`config.mk`:
```
export PLATFORM = asap7
export DESIGN_NAME = uart_tx_frame
export DESIGN_NICKNAME = d
export VERILOG_FILES = /design/src/rtl/uart_pkg.sv /design/src/rtl/uart_tx_holding_reg.sv /design/src/rtl/uart_tx_frame.sv
export SDC_FILE = /design/constraint.sdc
export NUM_CORES = 1
export LEC_CHECK = 0
export CAP_MARGIN = 5
export CORE_AREA = 1 1 9.6 9.8
export CORNER = WC
export CTS_CLUSTER_DIAMETER = 15
export DETAILED_ROUTE_END_ITERATION = 8
export DIE_AREA = 0 0 10.6 10.8
export DONT_BUFFER_PORTS = 1
export PLACE_DENSITY = 0.57
export SETUP_SLACK_MARGIN = 50.0
export SYNTH_ARGS = -nofsm -noshare
export SYNTH_HDL_FRONTEND = slang
export SYNTH_SLANG_ARGS = --single-unit
```
`constraint.sdc`:
```
# times in ps, capacitances in fF
create_clock -name clk -period 550 [get_ports clk]
set_clock_uncertainty 15 [all_clocks]
set_input_delay 27.5 -clock clk [delete_from_list [all_inputs] [get_ports clk]]
set_output_delay 27.5 -clock clk [all_outputs]
set_load 10 [all_outputs]
```
`src/rtl/uart_pkg.sv`:
```
// rtl/uart_pkg.sv - shared UART frame types, parity modes and parity helper
//
// Contents:
//   tx_state_t  transmit frame states (IDLE, START, DATA, PARITY, STOP)
//   PAR_*       parity-mode encodings carried on the 2-bit mode field
//   parity_bit  parity value for a data word; also used by the receiver
package uart_pkg;

  typedef enum logic [2:0] {
    IDLE,
    START,
    DATA,
    PARITY,
    STOP
  } tx_state_t;

  localparam logic [1:0] PAR_NONE = 2'd0;
  localparam logic [1:0] PAR_EVEN = 2'd1;
  localparam logic [1:0] PAR_ODD  = 2'd2;
  localparam logic [1:0] PAR_MARK = 2'd3;

  // Words narrower than 9 bits are zero-extended by the caller.
  // Zero-extension does not change the XOR.
  function automatic logic parity_bit(input logic [8:0] data, input logic [1:0] mode);
    case (mode)
      PAR_EVEN: parity_bit = ^data;
      PAR_ODD:  parity_bit = ~(^data);
      PAR_MARK: parity_bit = 1'b1;
      default:  parity_bit = 1'b0;
    endcase
  endfunction

endpackage

```
`src/rtl/uart_tx_holding_reg.sv`:
```
// rtl/uart_tx_holding_reg.sv - one-word data+mode buffer in front of the UART shifter
//
// Ports:
//   clk, reset     clock, asynchronous active-low reset
//   wr             write strobe
//   wr_data        word to capture
//   wr_mode        parity mode to capture
//   drain          frame engine takes the held word on this edge
//   valid          buffer holds a word
//   valid_next     value valid takes at the next edge
//   data, mode     held word and its parity mode
//   overrun        one-clk pulse when a write is dropped
module uart_tx_holding_reg
  import uart_pkg::*;
#(
  parameter int DATA_W = 8
) (
  input  logic              clk,
  input  logic              reset,
  input  logic              wr,
  input  logic [DATA_W-1:0] wr_data,
  input  logic [1:0]        wr_mode,
  input  logic              drain,
  output logic              valid,
  output logic              valid_next,
  output logic [DATA_W-1:0] data,
  output logic [1:0]        mode,
  output logic              overrun
);

  logic accept;

  // A write that lands on the draining edge refills the buffer directly.
  assign accept     = wr & (~valid | drain);
  assign valid_next = accept | (valid & ~drain);

  always_ff @(posedge clk or negedge reset) begin
    if (!reset) begin
      valid   <= 1'b0;
      data    <= '0;
      mode    <= PAR_NONE;
      overrun <= 1'b0;
    end else begin
      valid   <= valid_next;
      overrun <= wr & valid & ~drain;
      if (accept) begin
        data <= wr_data;
        mode <= wr_mode;
      end
    end
  end

endmodule

```
`src/rtl/uart_tx_frame.sv`:
```
// rtl/uart_tx_frame.sv - parametrised UART transmitter with one-word holding register
//
// Ports:
//   clk               system clock, rising edge
//   reset             asynchronous active-low reset
//   Tx_sample_ENABLE  oversampling tick, OVERSAMPLE per bit period
//   Tx_WR             write strobe; samples Tx_DATA and Tx_PARITY_MODE
//   Tx_DATA           word to send, LSB first
//   Tx_PARITY_MODE    0 none, 1 even, 2 odd, 3 mark
//   TxD               serial line, idles high
//   Tx_BUSY           frame in flight or word held
//   Tx_READY          holding register empty
//   Tx_DONE           one-clk pulse at end of last stop bit
//   Tx_OVERRUN        one-clk pulse when a write is dropped
module uart_tx_frame
  import uart_pkg::*;
#(
  parameter int DATA_W     = 8,
  parameter int STOP_BITS  = 1,
  parameter int OVERSAMPLE = 16
) (
  input  logic              clk,
  input  logic              reset,
  input  logic              Tx_sample_ENABLE,
  input  logic              Tx_WR,
  input  logic [DATA_W-1:0] Tx_DATA,
  input  logic [1:0]        Tx_PARITY_MODE,
  output logic              TxD,
  output logic              Tx_BUSY,
  output logic              Tx_READY,
  output logic              Tx_DONE,
  output logic              Tx_OVERRUN
);

  localparam int CW = $clog2(OVERSAMPLE) + 1;
  localparam logic [CW-1:0] TICK_LAST = CW'(OVERSAMPLE - 1);
  localparam logic [3:0]    DATA_LAST = 4'(DATA_W - 1);
  localparam logic [3:0]    STOP_LAST = 4'(STOP_BITS - 1);

  if (DATA_W < 5 || DATA_W > 9 || (STOP_BITS != 1 && STOP_BITS != 2) || OVERSAMPLE < 1)
  begin : g_param_check
    $error("uart_tx_frame: illegal DATA_W, STOP_BITS or OVERSAMPLE");
  end

  tx_state_t         state;
  logic [CW-1:0]     tick_cnt;
  logic [3:0]        bit_idx;
  logic [DATA_W-1:0] shifter;
  logic [1:0]        par_mode;
  logic              par_bit;

  logic              hold_valid;
  logic              hold_valid_next;
  logic [DATA_W-1:0] hold_data;
  logic [1:0]        hold_mode;
  logic              bit_end;
  logic              stop_end;
  logic              drain;

  // bit_end: the tick that closes the current bit period.
  assign bit_end  = (state != IDLE) & Tx_sample_ENABLE & (tick_cnt == TICK_LAST);
  assign stop_end = (state == STOP) & bit_end & (bit_idx == STOP_LAST);
  assign drain    = hold_valid & ((state == IDLE) | stop_end);
  assign Tx_READY = ~hold_valid;

  uart_tx_holding_reg #(.DATA_W(DATA_W)) u_hold (
    .clk        (clk),
    .reset      (reset),
    .wr         (Tx_WR),
    .wr_data    (Tx_DATA),
    .wr_mode    (Tx_PARITY_MODE),
    .drain      (drain),
    .valid      (hold_valid),
    .valid_next (hold_valid_next),
    .data       (hold_data),
    .mode       (hold_mode),
    .overrun    (Tx_OVERRUN)
  );

  always_ff @(posedge clk or negedge reset) begin
    if (!reset) begin
      state    <= IDLE;
      tick_cnt <= '0;
      bit_idx  <= '0;
      shifter  <= '0;
      par_mode <= PAR_NONE;
      par_bit  <= 1'b0;
      TxD      <= 1'b1;
      Tx_BUSY  <= 1'b0;
      Tx_DONE  <= 1'b0;
    end else begin
      Tx_DONE <= 1'b0;
      Tx_BUSY <= 1'b1;
      // Ticks in IDLE (including the load edge) are not counted.
      if (state != IDLE && Tx_sample_ENABLE)
        tick_cnt <= bit_end ? '0 : tick_cnt + 1'b1;

      case (state)
        IDLE: begin
          if (hold_valid) begin
            state    <= START;
            shifter  <= hold_data;
            par_mode <= hold_mode;
            par_bit  <= parity_bit(9'(hold_data), hold_mode);
            TxD      <= 1'b0;
          end else begin
            Tx_BUSY <= hold_valid_next;
          end
        end
        START: begin
          if (bit_end) begin
            state   <= DATA;
            bit_idx <= '0;
            TxD     <= shifter[0];
          end
        end
        DATA: begin
          if (bit_end) begin
            if (bit_idx == DATA_LAST) begin
              bit_idx <= '0;
              if (par_mode != PAR_NONE) begin
                state <= PARITY;
                TxD   <= par_bit;
              end else begin
                state <= STOP;
                TxD   <= 1'b1;
              end
            end else begin
              bit_idx <= bit_idx + 1'b1;
              shifter <= shifter >> 1;
              TxD     <= shifter[1];
            end
          end
        end
        PARITY: begin
          if (bit_end) begin
            state   <= STOP;
            bit_idx <= '0;
            TxD     <= 1'b1;
          end
        end
        STOP: begin
          if (bit_end) begin
            if (bit_idx == STOP_LAST) begin
              Tx_DONE <= 1'b1;
              bit_idx <= '0;
              // A pending word starts right away: no idle bit time between frames.
              if (hold_valid) begin
                state    <= START;
                shifter  <= hold_data;
                par_mode <= hold_mode;
                par_bit  <= parity_bit(9'(hold_data), hold_mode);
                TxD      <= 1'b0;
              end else begin
                state   <= IDLE;
                Tx_BUSY <= hold_valid_next;
              end
            end else begin
              bit_idx <= bit_idx + 1'b1;
            end
          end
        end
        default: state <= IDLE;
      endcase
    end
  end

endmodule

```
# == Yosys cells after proc, flatten, opt, wreduce, memory -nomap -nowiden ==
# Index checks and enable logic that the tools add are counted.
# totals
romBits,0
regBits,38
out_inout_bits,5
elab_cells,112
mem_bits_rw,0
latchBits,0
inputBits,14
n_memories,0
# op_classes
add_sub_neg,2
multipliers,0
magnitude_cmp,0
bitwise_logic,15
eq_ne,18
reduce_logical,16
muxes,48
n_div,0
shifts,0
# op_table
op,n
8-bit two-way mux,5
3-bit two-way mux,8
8-bit one-hot mux with 3 select lines,1
4-bit two-way mux,5
1-bit two-way mux,18
3-bit one-hot mux with 5 select lines,1
2-bit inequality test (second input constant),6
4-bit one-hot mux with 3 select lines,1
1-bit bitwise AND,9
3-bit nonzero test,3
9-bit XOR reduction,1
7-bit AND reduction,1
3-bit by 2-bit equality test with 1-bit output (second input constant),2
2-bit two-way mux,3
2-bit by 1-bit inequality test with 1-bit output (second input constant),3
6-bit AND reduction,1
5-bit by 1-bit adder with 5-bit output (second input constant),1
5-bit by 4-bit equality test with 1-bit output (second input constant),1
5-bit two-way mux,1
1-bit one-hot mux with 5 select lines,1
5-bit AND reduction,1
5-bit nonzero test,1
4-bit by 1-bit adder with 4-bit output (second input constant),1
2-bit equality test (second input constant),2
16 further kinds,22

# == Logic depth before layout (Yosys ltp) ==
# Gate-level depths: netlist of run 1.
# depth
word_depth,14
depth_mapped,9
ltp_nobuf,6

# == Hierarchy ==
# A second synthesis of run 1 with hierarchy kept.
# hier_totals
cells_unflattened,227
area_unflattened_um2,32.834
# modules_own_cells
mod,seq_area_each_um2,instances,cells_per_inst,area_each_um2
uart_tx_frame,9.856,1,176,25.194
uart_tx_holding_reg,4.549,1,51,7.640

# == Worst setup path before layout of run 1 ==
# OpenSTA, ideal clock, no wires.
# synth_timing
kind,reg-to-reg
from,register u_hold.valid
to,register shifter[7]
period_less_slack_ps,496.2
path_stages_with_launch,9
arrival_time_ps,447.2
setup_slack_ps,53.8
n_path_buf,2
cell_sequence,DFFASRHQNx1 -> INVx1 -> AND2x4 -> AO21x1 -> OA211x2 -> BUFx6f -> BUFx12f -> OAI21x1 -> OA21x2
# synth_via
elab_chain_len,4
# synth_rtl
item,line,rtl
"start, declared",uart_tx_holding_reg.sv:24,"output logic valid,"
"start signal, assigned",uart_tx_holding_reg.sv:44,valid <= valid_next;
8-bit two-way mux (*),n/a,
8-bit two-way mux (2 in a row),n/a,
8-bit one-hot mux with 3 select lines (*),n/a,
"end signal, assigned",uart_tx_frame.sv:102,shifter <= hold_data;
"end signal, assigned",uart_tx_frame.sv:130,shifter <= shifter >> 1;
"end signal, assigned",uart_tx_frame.sv:150,shifter <= hold_data;
"end, declared",uart_tx_frame.sv:48,logic [DATA_W-1:0] shifter;
# Mark *: on every way between the ends. The rest lies on a longest branch, timed or not. The select of a mux whose other input is x is not followed.
# A chain may end at the register's enable or synchronous reset.

# == Final worst setup path of run 1 ==
# layout_timing
from,register state[0]
to,register shifter[1]
# layout_via
elab_chain_len,5
elab_cells_between_ends,13
# layout_rtl
item,line,rtl
"start, declared",uart_tx_frame.sv:45,tx_state_t state;
"start signal, assigned",uart_tx_frame.sv:82,state <= IDLE;
"start signal, assigned",uart_tx_frame.sv:101,state <= START;
"start signal, assigned",uart_tx_frame.sv:112,state <= DATA;
3-bit nonzero test,uart_tx_frame.sv:61,assign bit_end = (state != IDLE) & Tx_sample_ENABLE & (tick_cnt == TICK_LAST);
1-bit bitwise AND (2 in a row),uart_tx_frame.sv:61,
2-bit inequality test (no source line),n/a,
5-bit AND reduction (no source line),n/a,
# Parallel ways exist; a longest one is shown, timed or not.

==> flow_summary.toml, run 1 <==
[sta]
period_minus_slack_ps = 484
max-slew-margin-rel_pct = 45.2
setup_viol = 0
rsz0062_at_grt = "false"
tightest_slew_ps = 175
setup_tns_ps = 0
period_share_pct = 88.0
clock.fmax_ghz = 2.07
drv_slew = 0
hold_violations = 0
holdWs_ps = 3.25

[worst_setup_path]
crit_path_end = "shifter[1]"
timing_worst_setup_path_type = "flop to flop"
crit_path_max_incr_delay_ps = 137
arrival_ps = 517
critical_path_depth = 6
r2r_setup_slack_ps = 66
cp-end-kind = "flop"
cpLargestDelayFamily = "compound AO/OA/AOI/OAI gates"
cp_common_cell = "OA211x2"
rr_endpoint = "shifter[1]"
cp-startpoint = "state[0]"
crit_fanout = 16
worstSetupStartpointType = "flop"
r2r_cells = 6
regToRegStartpoint = "state[0]"
crit_chain = "NAND2x2 > OA211x2 > AND2x4 > OA211x2 > NOR2x1 > AOI21x1"
worstPathRequired_ps = 583
crit_slowest_cell = "DFFASRHQNx1"
critPathBufInv = 0

[power_and_ir_drop]
p_seq_share_pct = 35.5
clkPwrFrac_pct = 12.4
combPwrFrac_pct = 52.1
switching_share_pct = 35.0
vdd_drop_max_mv = 2.02
power.density_nw_per_um2 = 8360
internal-power_mw = 0.209
p_leak_nw = 373
power_switching_mw = 0.113

[cts]
cts_made_buffers = 5
cts_buffer_depth = 2
cts_tree = "done"
cts_sinks = 38
worstSkewPairLatency_ps = 80
cts.clk_slew.worst_paths_ps = 54
root_buffer = "BUFx2"
htreeDepth = 2

[placement]
place.gp.congestion = 0.531
hpwl_um = 375
dp.cells = 320
io_buffers = 0

[routing]
route.detailed.drc = 0
topRoutingLayerUsed = "M5"
drt_iter0_markers = 43
m2_length_um = 219
post_drt_via_cell_ratio = 5.89
wl_per_cell_um = 1.49
dr_wl_m4_um = 41
m3WireLength_um = 280
postRouteAntennaNets = 0
wl_um = 553
dr_total_vias = 2181
first_pass_iters = 3

[layout]
nNetsFinal = 319
area_growth_pct = 20.5
diodes = 0
drive_gt1_share_pct = 35.9
final_common_cell = "BUFx2"
ff_latch_area_um2 = 14.4
final_cell_mix = "50 x BUFx2, 38 x DFFASRHQNx1, 38 x TIEHIx1"
stdcell_count = 370
num-fill-cells = 404
multi_input_area_um2 = 14.8
final_core_util_pct = 52.3

[grt]
grt_pass1_vias = 1997
grt_start_max_net_pins = 39
grt_pass1_wl_um = 905
overflow = 0
track_usage_pct = 6.31

[logic_synthesis]
ys.flop_type = "DFFASRHQNx1"
ys_ff_latch = 38
synth_async_sr_flop_share_pct = 100
yosys.cell_types.count = 32
ys_seq_area_share_pct = 45.0
syn_inst = 224
post_synth_instance_area_um2 = 32.0
yosysWarnings = 1
syn_avg_cell_area_um2 = 0.143

[die]
core_area_um2 = 73.7
start_util_pct = 43.4
fp.dieArea_um2 = 114
io_pins = 19
die_w_um = 10.6
die_h_um = 10.8
row_count = 32

[worst_hold_path]
hold_start = "Tx_sample_ENABLE"
hp-class = "primary input to flop"

[run]
drv_cap = 0

[status]
status = "finished, final reports clean"
[area by class of cell]
class	instances	share of cell area (%)
multi-input combinational	141	38.2
tie	38	4.31
timing repair buffer	47	9.30
tap	64	4.84
inverter	34	3.85
sequential	38	37.3
clock buffer	8	2.12
[tightest hold or removal path, stage by stage]
cell     delay (ps)
OA211x2          43
NAND2x1          20
OA21x2           36
[synthesized netlist by cell type (4+ instances only)]
library cell,n,area share [%]
AND2x2,6,1.6
AND3x1,13,3.6
AND4x1,6,1.9
AO21x1,21,5.7
AO21x2,11,3.5
BUFx6f,4,1.8
DFFASRHQNx1,38,45
INVx1,34,4.6
NAND2x1,16,4.4
NOR2x1,14,3.8
OA21x2,13,4.1
OAI21x1,4,1.5
OR3x1,6,1.6
XNOR2x2,10,5.0
[worst min-delay path by stage]
stage | to | slack (ps) | cells after the start
2_1_floorplan | TxD | -30 | 0
3_3_place_gp | TxD | -26 | 0
3_5_place_dp | TxD | -26 | 0
4_1_cts | u_hold.data[2] | 0.8 | 4
5_1_grt | tick_cnt[2] | 0.9 | 2
6_report | tick_cnt[4] | 3 | 3
[layer usage]
metal  vias up  GRT usage (%)
M7           -              0
M5           0           1.85
M1         855              -
M2        1232           12.9
M3          80           13.5
M4          14           2.46
M6           0              0
[logic make-up (layout without fill, tap and decap cells)]
kind of cell	count (synthesis)	in the layout	synth area share [%]
AO/OA/AOI/OAI	59	59	19.4
XOR/XNOR	11	11	5.51
buffers and inverters	44	89	8.75
flip-flops	38	38	45.0
other	1	38	0.137
AND/OR/NAND/NOR	71	71	21.2
[what timing repair did]
action	in CTS	in global routing
setup endpoints to repair	0	11
setup buffers	0	2
hold buffers	38	2
endpoints found under the hold margin	53	2
[state kept, by name, indices dropped and copies added (netlist names), 2 cells and up]
signal / flops
state: 3
par_mode: 2
bit_idx: 4
u_hold.mode: 2
shifter: 8
tick_cnt: 5
u_hold.data: 8
[power groups by stage]
stage	clock network (mW)	registers [mW]	logic (mW)
3_5_place_dp	0	0.116	0.163
2_1_floorplan	0	0.114	0.161
6_report	0.0400	0.114	0.168
4_1_cts	0.0405	0.115	0.169
3_3_place_gp	0	0.117	0.163
5_1_grt	0.0426	0.116	0.176
[stage by stage]
| stage | power, mW | cell area (um^2) | worst slack, ps |
|---|---|---|---|
| 2_1_floorplan | 0.275 | 33.6 | 53.8 |
| 3_3_place_gp | 0.279 | 34.5 | 68.8 |
| 3_5_place_dp | 0.279 | 34.5 | 62.0 |
| 4_1_cts | 0.324 | 38.3 | 56.2 |
| 5_1_grt | 0.336 | 38.6 | 50.5 |
| 6_report | 0.323 | 38.6 | 66.0 |
No activity file was read; power rests on OpenSTA's default activity.
==> run 2: changes to the inputs <==
--- a/config.mk
+++ b/config.mk
@@ -5,12 +5,13 @@
 export SDC_FILE = /design/constraint.sdc
 export NUM_CORES = 1
 export LEC_CHECK = 0
+export ABC_AREA = 1
 export CAP_MARGIN = 5
-export CORE_AREA = 1 1 9.6 9.8
+export CORE_AREA = 1 1 10 10.2
 export CORNER = WC
 export CTS_CLUSTER_DIAMETER = 15
 export DETAILED_ROUTE_END_ITERATION = 8
-export DIE_AREA = 0 0 10.6 10.8
+export DIE_AREA = 0 0 11 11.2
 export DONT_BUFFER_PORTS = 1
 export PLACE_DENSITY = 0.57
 export SETUP_SLACK_MARGIN = 50.0
==> run 2 against run 1 <==
Compared with the run above:
- sequential power up 7%
- power grew 39%
- maximum frequency up 2.1%
- cell area rose by 15%
- sequential share of layout area down 4.9 points
- flip-flop and latch count unchanged
- hold slack better by 3.4 ps
- combinational power rose by 75%
- critical path type unchanged
- largest power group unchanged
==> flow_summary.toml, run 2 <==
[sta]
period_share_pct = 86.2
hold_violations = 0
max-slew-margin-rel_pct = 32.9
clock.fmax_ghz = 2.11
holdWs_ps = 6.63
period_minus_slack_ps = 474
drv_slew = 0
tightest_slew_ps = 215
rsz0062_at_grt = "false"
setup_viol = 0
setup_tns_ps = 0

[worst_setup_path]
cp-end-kind = "flop"
worstPathRequired_ps = 588
regToRegStartpoint = "state[2]"
crit_path_end = "shifter[7]"
crit_path_max_incr_delay_ps = 119
crit_slowest_cell = "DFFASRHQNx1"
timing_worst_setup_path_type = "flop to flop"
r2r_cells = 8
cp-startpoint = "state[2]"
crit_chain = "INVx4 > NOR2x1 > NAND2x1 > BUFx4f > NAND2x1 > NAND2x2 > NAND3x1 > NAND2x2"
r2r_setup_slack_ps = 76
crit_fanout = 19
worstSetupStartpointType = "flop"
rr_endpoint = "shifter[7]"
arrival_ps = 513

[routing]
topRoutingLayerUsed = "M5"
route.detailed.drc = 0
dr_total_vias = 2490
postRouteAntennaNets = 0
wl_um = 644
first_pass_iters = 2
wl_per_cell_um = 1.50
m3WireLength_um = 329
post_drt_via_cell_ratio = 5.80
dr_wl_m4_um = 34
drt_iter0_markers = 61
m2_length_um = 257

[grt]
track_usage_pct = 6.76
grt_start_max_net_pins = 39
overflow = 0
grt_pass1_wl_um = 1070
grt_pass1_vias = 2366

[placement]
place.gp.congestion = 0.571
io_buffers = 0
hpwl_um = 423
place_area_um2 = 38.3
dp.cells = 353

[logic_synthesis]
synth.most_common_cell = "INVx1"
synth.area.top_cells = "DFFASRHQNx1 41%, OAI21x1 13%, NOR2x1 5.7%, AO21x1 5.4%, NAND2x1 5.2%"
ys_ff_latch = 38
synth_common_cells = "40 x INVx1, 39 x OAI21x1, 38 x DFFASRHQNx1"
ys_seq_area_share_pct = 40.5
yosysWarnings = 1
yosys.area.top_type = "DFFASRHQNx1"
syn_avg_cell_area_um2 = 0.140
post_synth_instance_area_um2 = 35.5
yosys.cell_types.count = 31
synth_async_sr_flop_share_pct = 100
syn_inst = 254
synth_top_area_share_pct = 40.5
ys.flop_type = "DFFASRHQNx1"

[layout]
ff_latch_area_um2 = 14.4
reg.largest.list = "shifter: 8 flops, u_hold.data: 8 flops, tick_cnt: 5 flops"
num-fill-cells = 436
diodes = 0
nNetsFinal = 376
area_growth_pct = 24.9
drive_gt1_share_pct = 31.7
stdcell_area_um2 = 44.4
stdcell_count = 429
multi_input_area_um2 = 18.1
final_cell_mix = "70 x BUFx2, 40 x INVx1, 39 x OAI21x1"
final_common_cell = "BUFx2"

[power_and_ir_drop]
power.density_nw_per_um2 = 10100
design_power_total_mw = 0.449
p_leak_nw = 392
vdd_drop_max_mv = 2.45

[cts]
cts_sinks = 38
worstSkewPairLatency_ps = 82
cts.clk_slew.worst_paths_ps = 58
cts_tree = "done"
htreeDepth = 2
cts_made_buffers = 5
cts_buffer_depth = 2
root_buffer = "BUFx2"

[die]
io_pins = 19
core_area_um2 = 79.9
die_h_um = 11.2
start_util_pct = 44.5
die_w_um = 11
fp.dieArea_um2 = 123
row_count = 33

[run]
drv_cap = 0

[worst_hold_path]
hp-class = "primary input to flop"

[status]
status = "finished, final reports clean"
==> run 2: cell count changes after synthesis, moves of 4 or more <==
cell,delta
AND3x1,-12
AND4x1,-4
AO21x2,-9
AOI21x1,+6
INVx1,+6
NAND2x1,+5
NAND3x1,+11
NOR2x1,+9
OA21x2,-12
OAI21x1,+35
OR3x1,-4
XNOR2x2,-10
XOR2x2,+8
==> run 2: per-layer routing <==
metal / vias to the layer above / GRT usage, %
M1: 989 / -
M2: 1409 / 15.0
M3: 73 / 13.9
M4: 19 / 1.56
M5: 0 / 2.37
M6: 0 / 0
M7: - / 0
==> run 2: kinds of logic after synthesis <==
| group | count (synthesis) | share of synthesized area [%] |
|---|---|---|
| AND/OR/NAND/NOR | 77 | 22.5 |
| flip-flops | 38 | 40.5 |
| buffers and inverters | 52 | 8.94 |
| AO/OA/AOI/OAI | 77 | 23.8 |
| other | 1 | 0.123 |
| XOR/XNOR | 9 | 4.06 |
==> run 2: power by group <==
group	total, mW	switching [mW]	internal (mW)
Combinational	0.294	0.164	0.130
Clock	0.0322	0.0221	0.0101
Sequential	0.122	0.0211	0.101
==> run 2: critical path: cells and delay by family (launching register included) <==
| kind | cells | cell delay (ps) |
|---|---|---|
| simple gates | 6 | 225 |
| flops | 1 | 119 |
| buf+inv | 2 | 85 |
==> run 2: worst min path at each step <==
stage | startpoint | to | cells past startpoint
final | Tx_sample_ENABLE | Tx_DONE | 4
after global placement | reset | TxD | 0
after CTS | Tx_sample_ENABLE | Tx_DONE | 4
after floorplan | reset | TxD | 0
after detailed placement | reset | TxD | 0
after global routing | Tx_sample_ENABLE | Tx_DONE | 4
==> run 2: per-stage QoR <==
stage	worst slack (ps)	util, %
floorplan	56.6	-
detailed placement	49.0	48.0
global route	50.3	55.6
CTS	53.9	54.7
finish	75.8	55.6
global placement	53.1	48.0
==> run 2: repair_timing <==
action | CTS | global route
hold buffers | 58 | 0
endpoints found under the hold margin | 56 | 0
setup endpoints to repair | 8 | 18
pin swaps | 1 | 2
gates cloned | 0 | 1
setup buffers | 4 | 5
==> run 2: layout make-up <==
class | count | area share (%)
inverter | 44 | 4.73
clock buffer | 6 | 0.985
sequential | 38 | 32.4
timing repair buffer | 71 | 12.6
tap | 66 | 4.33
tie | 38 | 3.74
multi-input combinational | 164 | 40.8
clock inverter | 2 | 0.361
==> run 3: changes to the inputs <==
--- a/config.mk
+++ b/config.mk
@@ -13,7 +13,8 @@
 export DETAILED_ROUTE_END_ITERATION = 8
 export DIE_AREA = 0 0 11 11.2
 export DONT_BUFFER_PORTS = 1
-export PLACE_DENSITY = 0.57
+export PLACE_DENSITY = 0.6
+export RECOVER_POWER = 100
 export SETUP_SLACK_MARGIN = 50.0
 export SYNTH_ARGS = -nofsm -noshare
 export SYNTH_HDL_FRONTEND = slang
==> constraint.sdc (replaced) <==
# times in ps, capacitances in fF
create_clock -name clk -period 420 [get_ports clk]
set_clock_uncertainty 15 [all_clocks]
set_input_delay 21 -clock clk [delete_from_list [all_inputs] [get_ports clk]]
set_output_delay 21 -clock clk [all_outputs]
set_load 10 [all_outputs]
==> run 3 against run 2 <==
Compared with the run above:
- the flow now finishes with violations (setup timing)
- utilization up 5.0 points
- non-clock buffer count up 38
- wire length up 1.1%
- sequential power up 30%
- flip-flop and latch count unchanged
- count of clock-buffer cells in the layout unchanged
- setup slack worse by 92 ps
- critical path depth up 1
- final cell count up 8.6%
- register-to-register slack worse by 92 ps
- combinational power up 51%
- largest power group unchanged
- highest routed layer unchanged
==> flow_summary.toml, run 3 (same netlist as run 2, synthesis figures left out) <==
[worst_setup_path]
arrival_ps = 473
crit_fanout = 3
cp-end-kind = "flop"
r2r_setup_slack_ps = -16
crit_chain = "NAND2x2 > BUFx6f > OAI21x1 > NOR2x2 > BUFx3 > OAI21x1 > BUFx3 > OAI21x1 > OAI21x1"
crit_slowest_cell = "DFFASRHQNx1"
rr_endpoint = "state[2]"
worstSetupStartpointType = "flop"
cp_common_cell = "OAI21x1"
regToRegStartpoint = "state[0]"
worstPathRequired_ps = 457
timing_worst_setup_path_type = "flop to flop"
crit_path_max_incr_delay_ps = 116
r2r_cells = 9

[cts]
cts_tree = "done"
cts_buffer_depth = 2
cts_sinks = 38
root_buffer = "BUFx2"
cts_made_buffers = 5
worstSkewPairLatency_ps = 81
cts.clk_slew.worst_paths_ps = 60
htreeDepth = 2

[sta]
drv_slew = 0
clock.fmax_ghz = 2.29
tightest_slew_ps = 255
period_minus_slack_ps = 436
setup_viol = 23
hold_violations = 0
fin_ws_ps = -15.7
period_share_pct = 104
max-slew-margin-rel_pct = 20.4
holdWs_ps = 4.06
rsz0062_at_grt = "true"

[grt]
track_usage_pct = 6.79
overflow = 0
grt_start_max_net_pins = 39
grt_pass1_wl_um = 1080
grt_pass1_vias = 2495

[die]
row_count = 33
die_h_um = 11.2
io_pins = 19
die_w_um = 11
core_area_um2 = 79.9
start_util_pct = 44.5
fp.dieArea_um2 = 123

[status]
violations = "setup timing"
status = "finished with violations"

[worst_hold_path]
hp-class = "primary input to flop"
hold_start = "Tx_sample_ENABLE"
hold-path-cell-count = 5
min_delay_worst_endpoint = "par_bit"

[power_and_ir_drop]
p_leak_nw = 480
vdd_drop_max_mv = 3.47
power.density_nw_per_um2 = 13400
design_power_total_mw = 0.649

[layout]
diodes = 0
final_common_cell = "BUFx2"
reg.largest.list = "shifter: 8 flops, u_hold.data: 8 flops, tick_cnt: 5 flops"
area_growth_pct = 36.3
nNetsFinal = 413
final_cell_mix = "87 x BUFx2, 40 x INVx1, 39 x OAI21x1"
drive_gt1_share_pct = 39.8

[placement]
io_buffers = 0
hpwl_um = 457
place.gp.congestion = 0.569

[routing]
first_pass_iters = 2
drt_iter0_markers = 49
postRouteAntennaNets = 0
route.detailed.drc = 0
wl_um = 651
dr_total_vias = 2592
wl_per_cell_um = 1.40
post_drt_via_cell_ratio = 5.56

[run]
drv_cap = 0
## run 3: critical path, delay by kind of cell, from the launching register on
| family | cells | cell delay (ps) |
|---|---|---|
| flops | 1 | 116 |
| compound gates | 4 | 97 |
| simple gates | 2 | 66 |
| buf+inv | 3 | 110 |
## run 3: where the power goes
| group | switching, mW | total, mW | internal (mW) |
|---|---|---|---|
| Combinational | 0.235 | 0.444 | 0.208 |
| Clock | 0.0288 | 0.0463 | 0.0175 |
| Sequential | 0.0266 | 0.159 | 0.133 |
## run 3: how the worst max path moves through the flow
stage / startpoint / to / slack [ps] / cells after the start
finish: state[0] / state[2] / -16 / 9
CTS: state[2] / shifter[0] / -16 / 9
detailed placement: state[0] / shifter[6] / -13 / 9
global route: state[2] / shifter[0] / -32 / 9
floorplan: state[0] / shifter[6] / -48 / 8
global placement: state[0] / shifter[6] / -7 / 9
## run 3: timing repair
item / 4_1_cts / 5_1_grt
pin swaps: 9 / 6
setup endpoints to repair: 37 / 35
hold endpoints to repair: 61 / 0
setup buffers: 9 / 4
hold buffers: 50 / 0
cloned: 1 / 0
## run 3: through the flow
step                area (um^2)  cells  util [%]  setup TNS, ps  worst slack [ps]
global route               48.4    466      60.6           -513             -32.0
global placement           41.9    394      52.4          -66.6             -7.37
finish                     48.4    466      60.6           -154             -15.7
CTS                        48.2    462      60.3           -141             -16.0
floorplan                  37.5    291         -           -960             -48.2
detailed placement         41.9    394      52.4           -142             -13.4
## run 3: cell type report
cell class,instances,area (um^2)
Fill cell,428,31.4
Clock buffer,6,0.539
Clock inverter,2,0.146
Sequential cell,38,14.4
Tap cell,66,1.92
Multi-Input combinational cell,163,18.7
Inverter,44,2.10
Tie cell,38,1.66
Timing Repair Buffer,109,8.92
## run 3: per-layer routing
layer / GRT usage (%) / up-vias / wire length (um)
M7: 0 / - / 0
M6: 0 / 0 / 0
M5: 1.75 / 0 / 16
M4: 1.88 / 19 / 43
M3: 14.6 / 106 / 337
M2: 14.6 / 1408 / 253
M1: - / 1059 / -
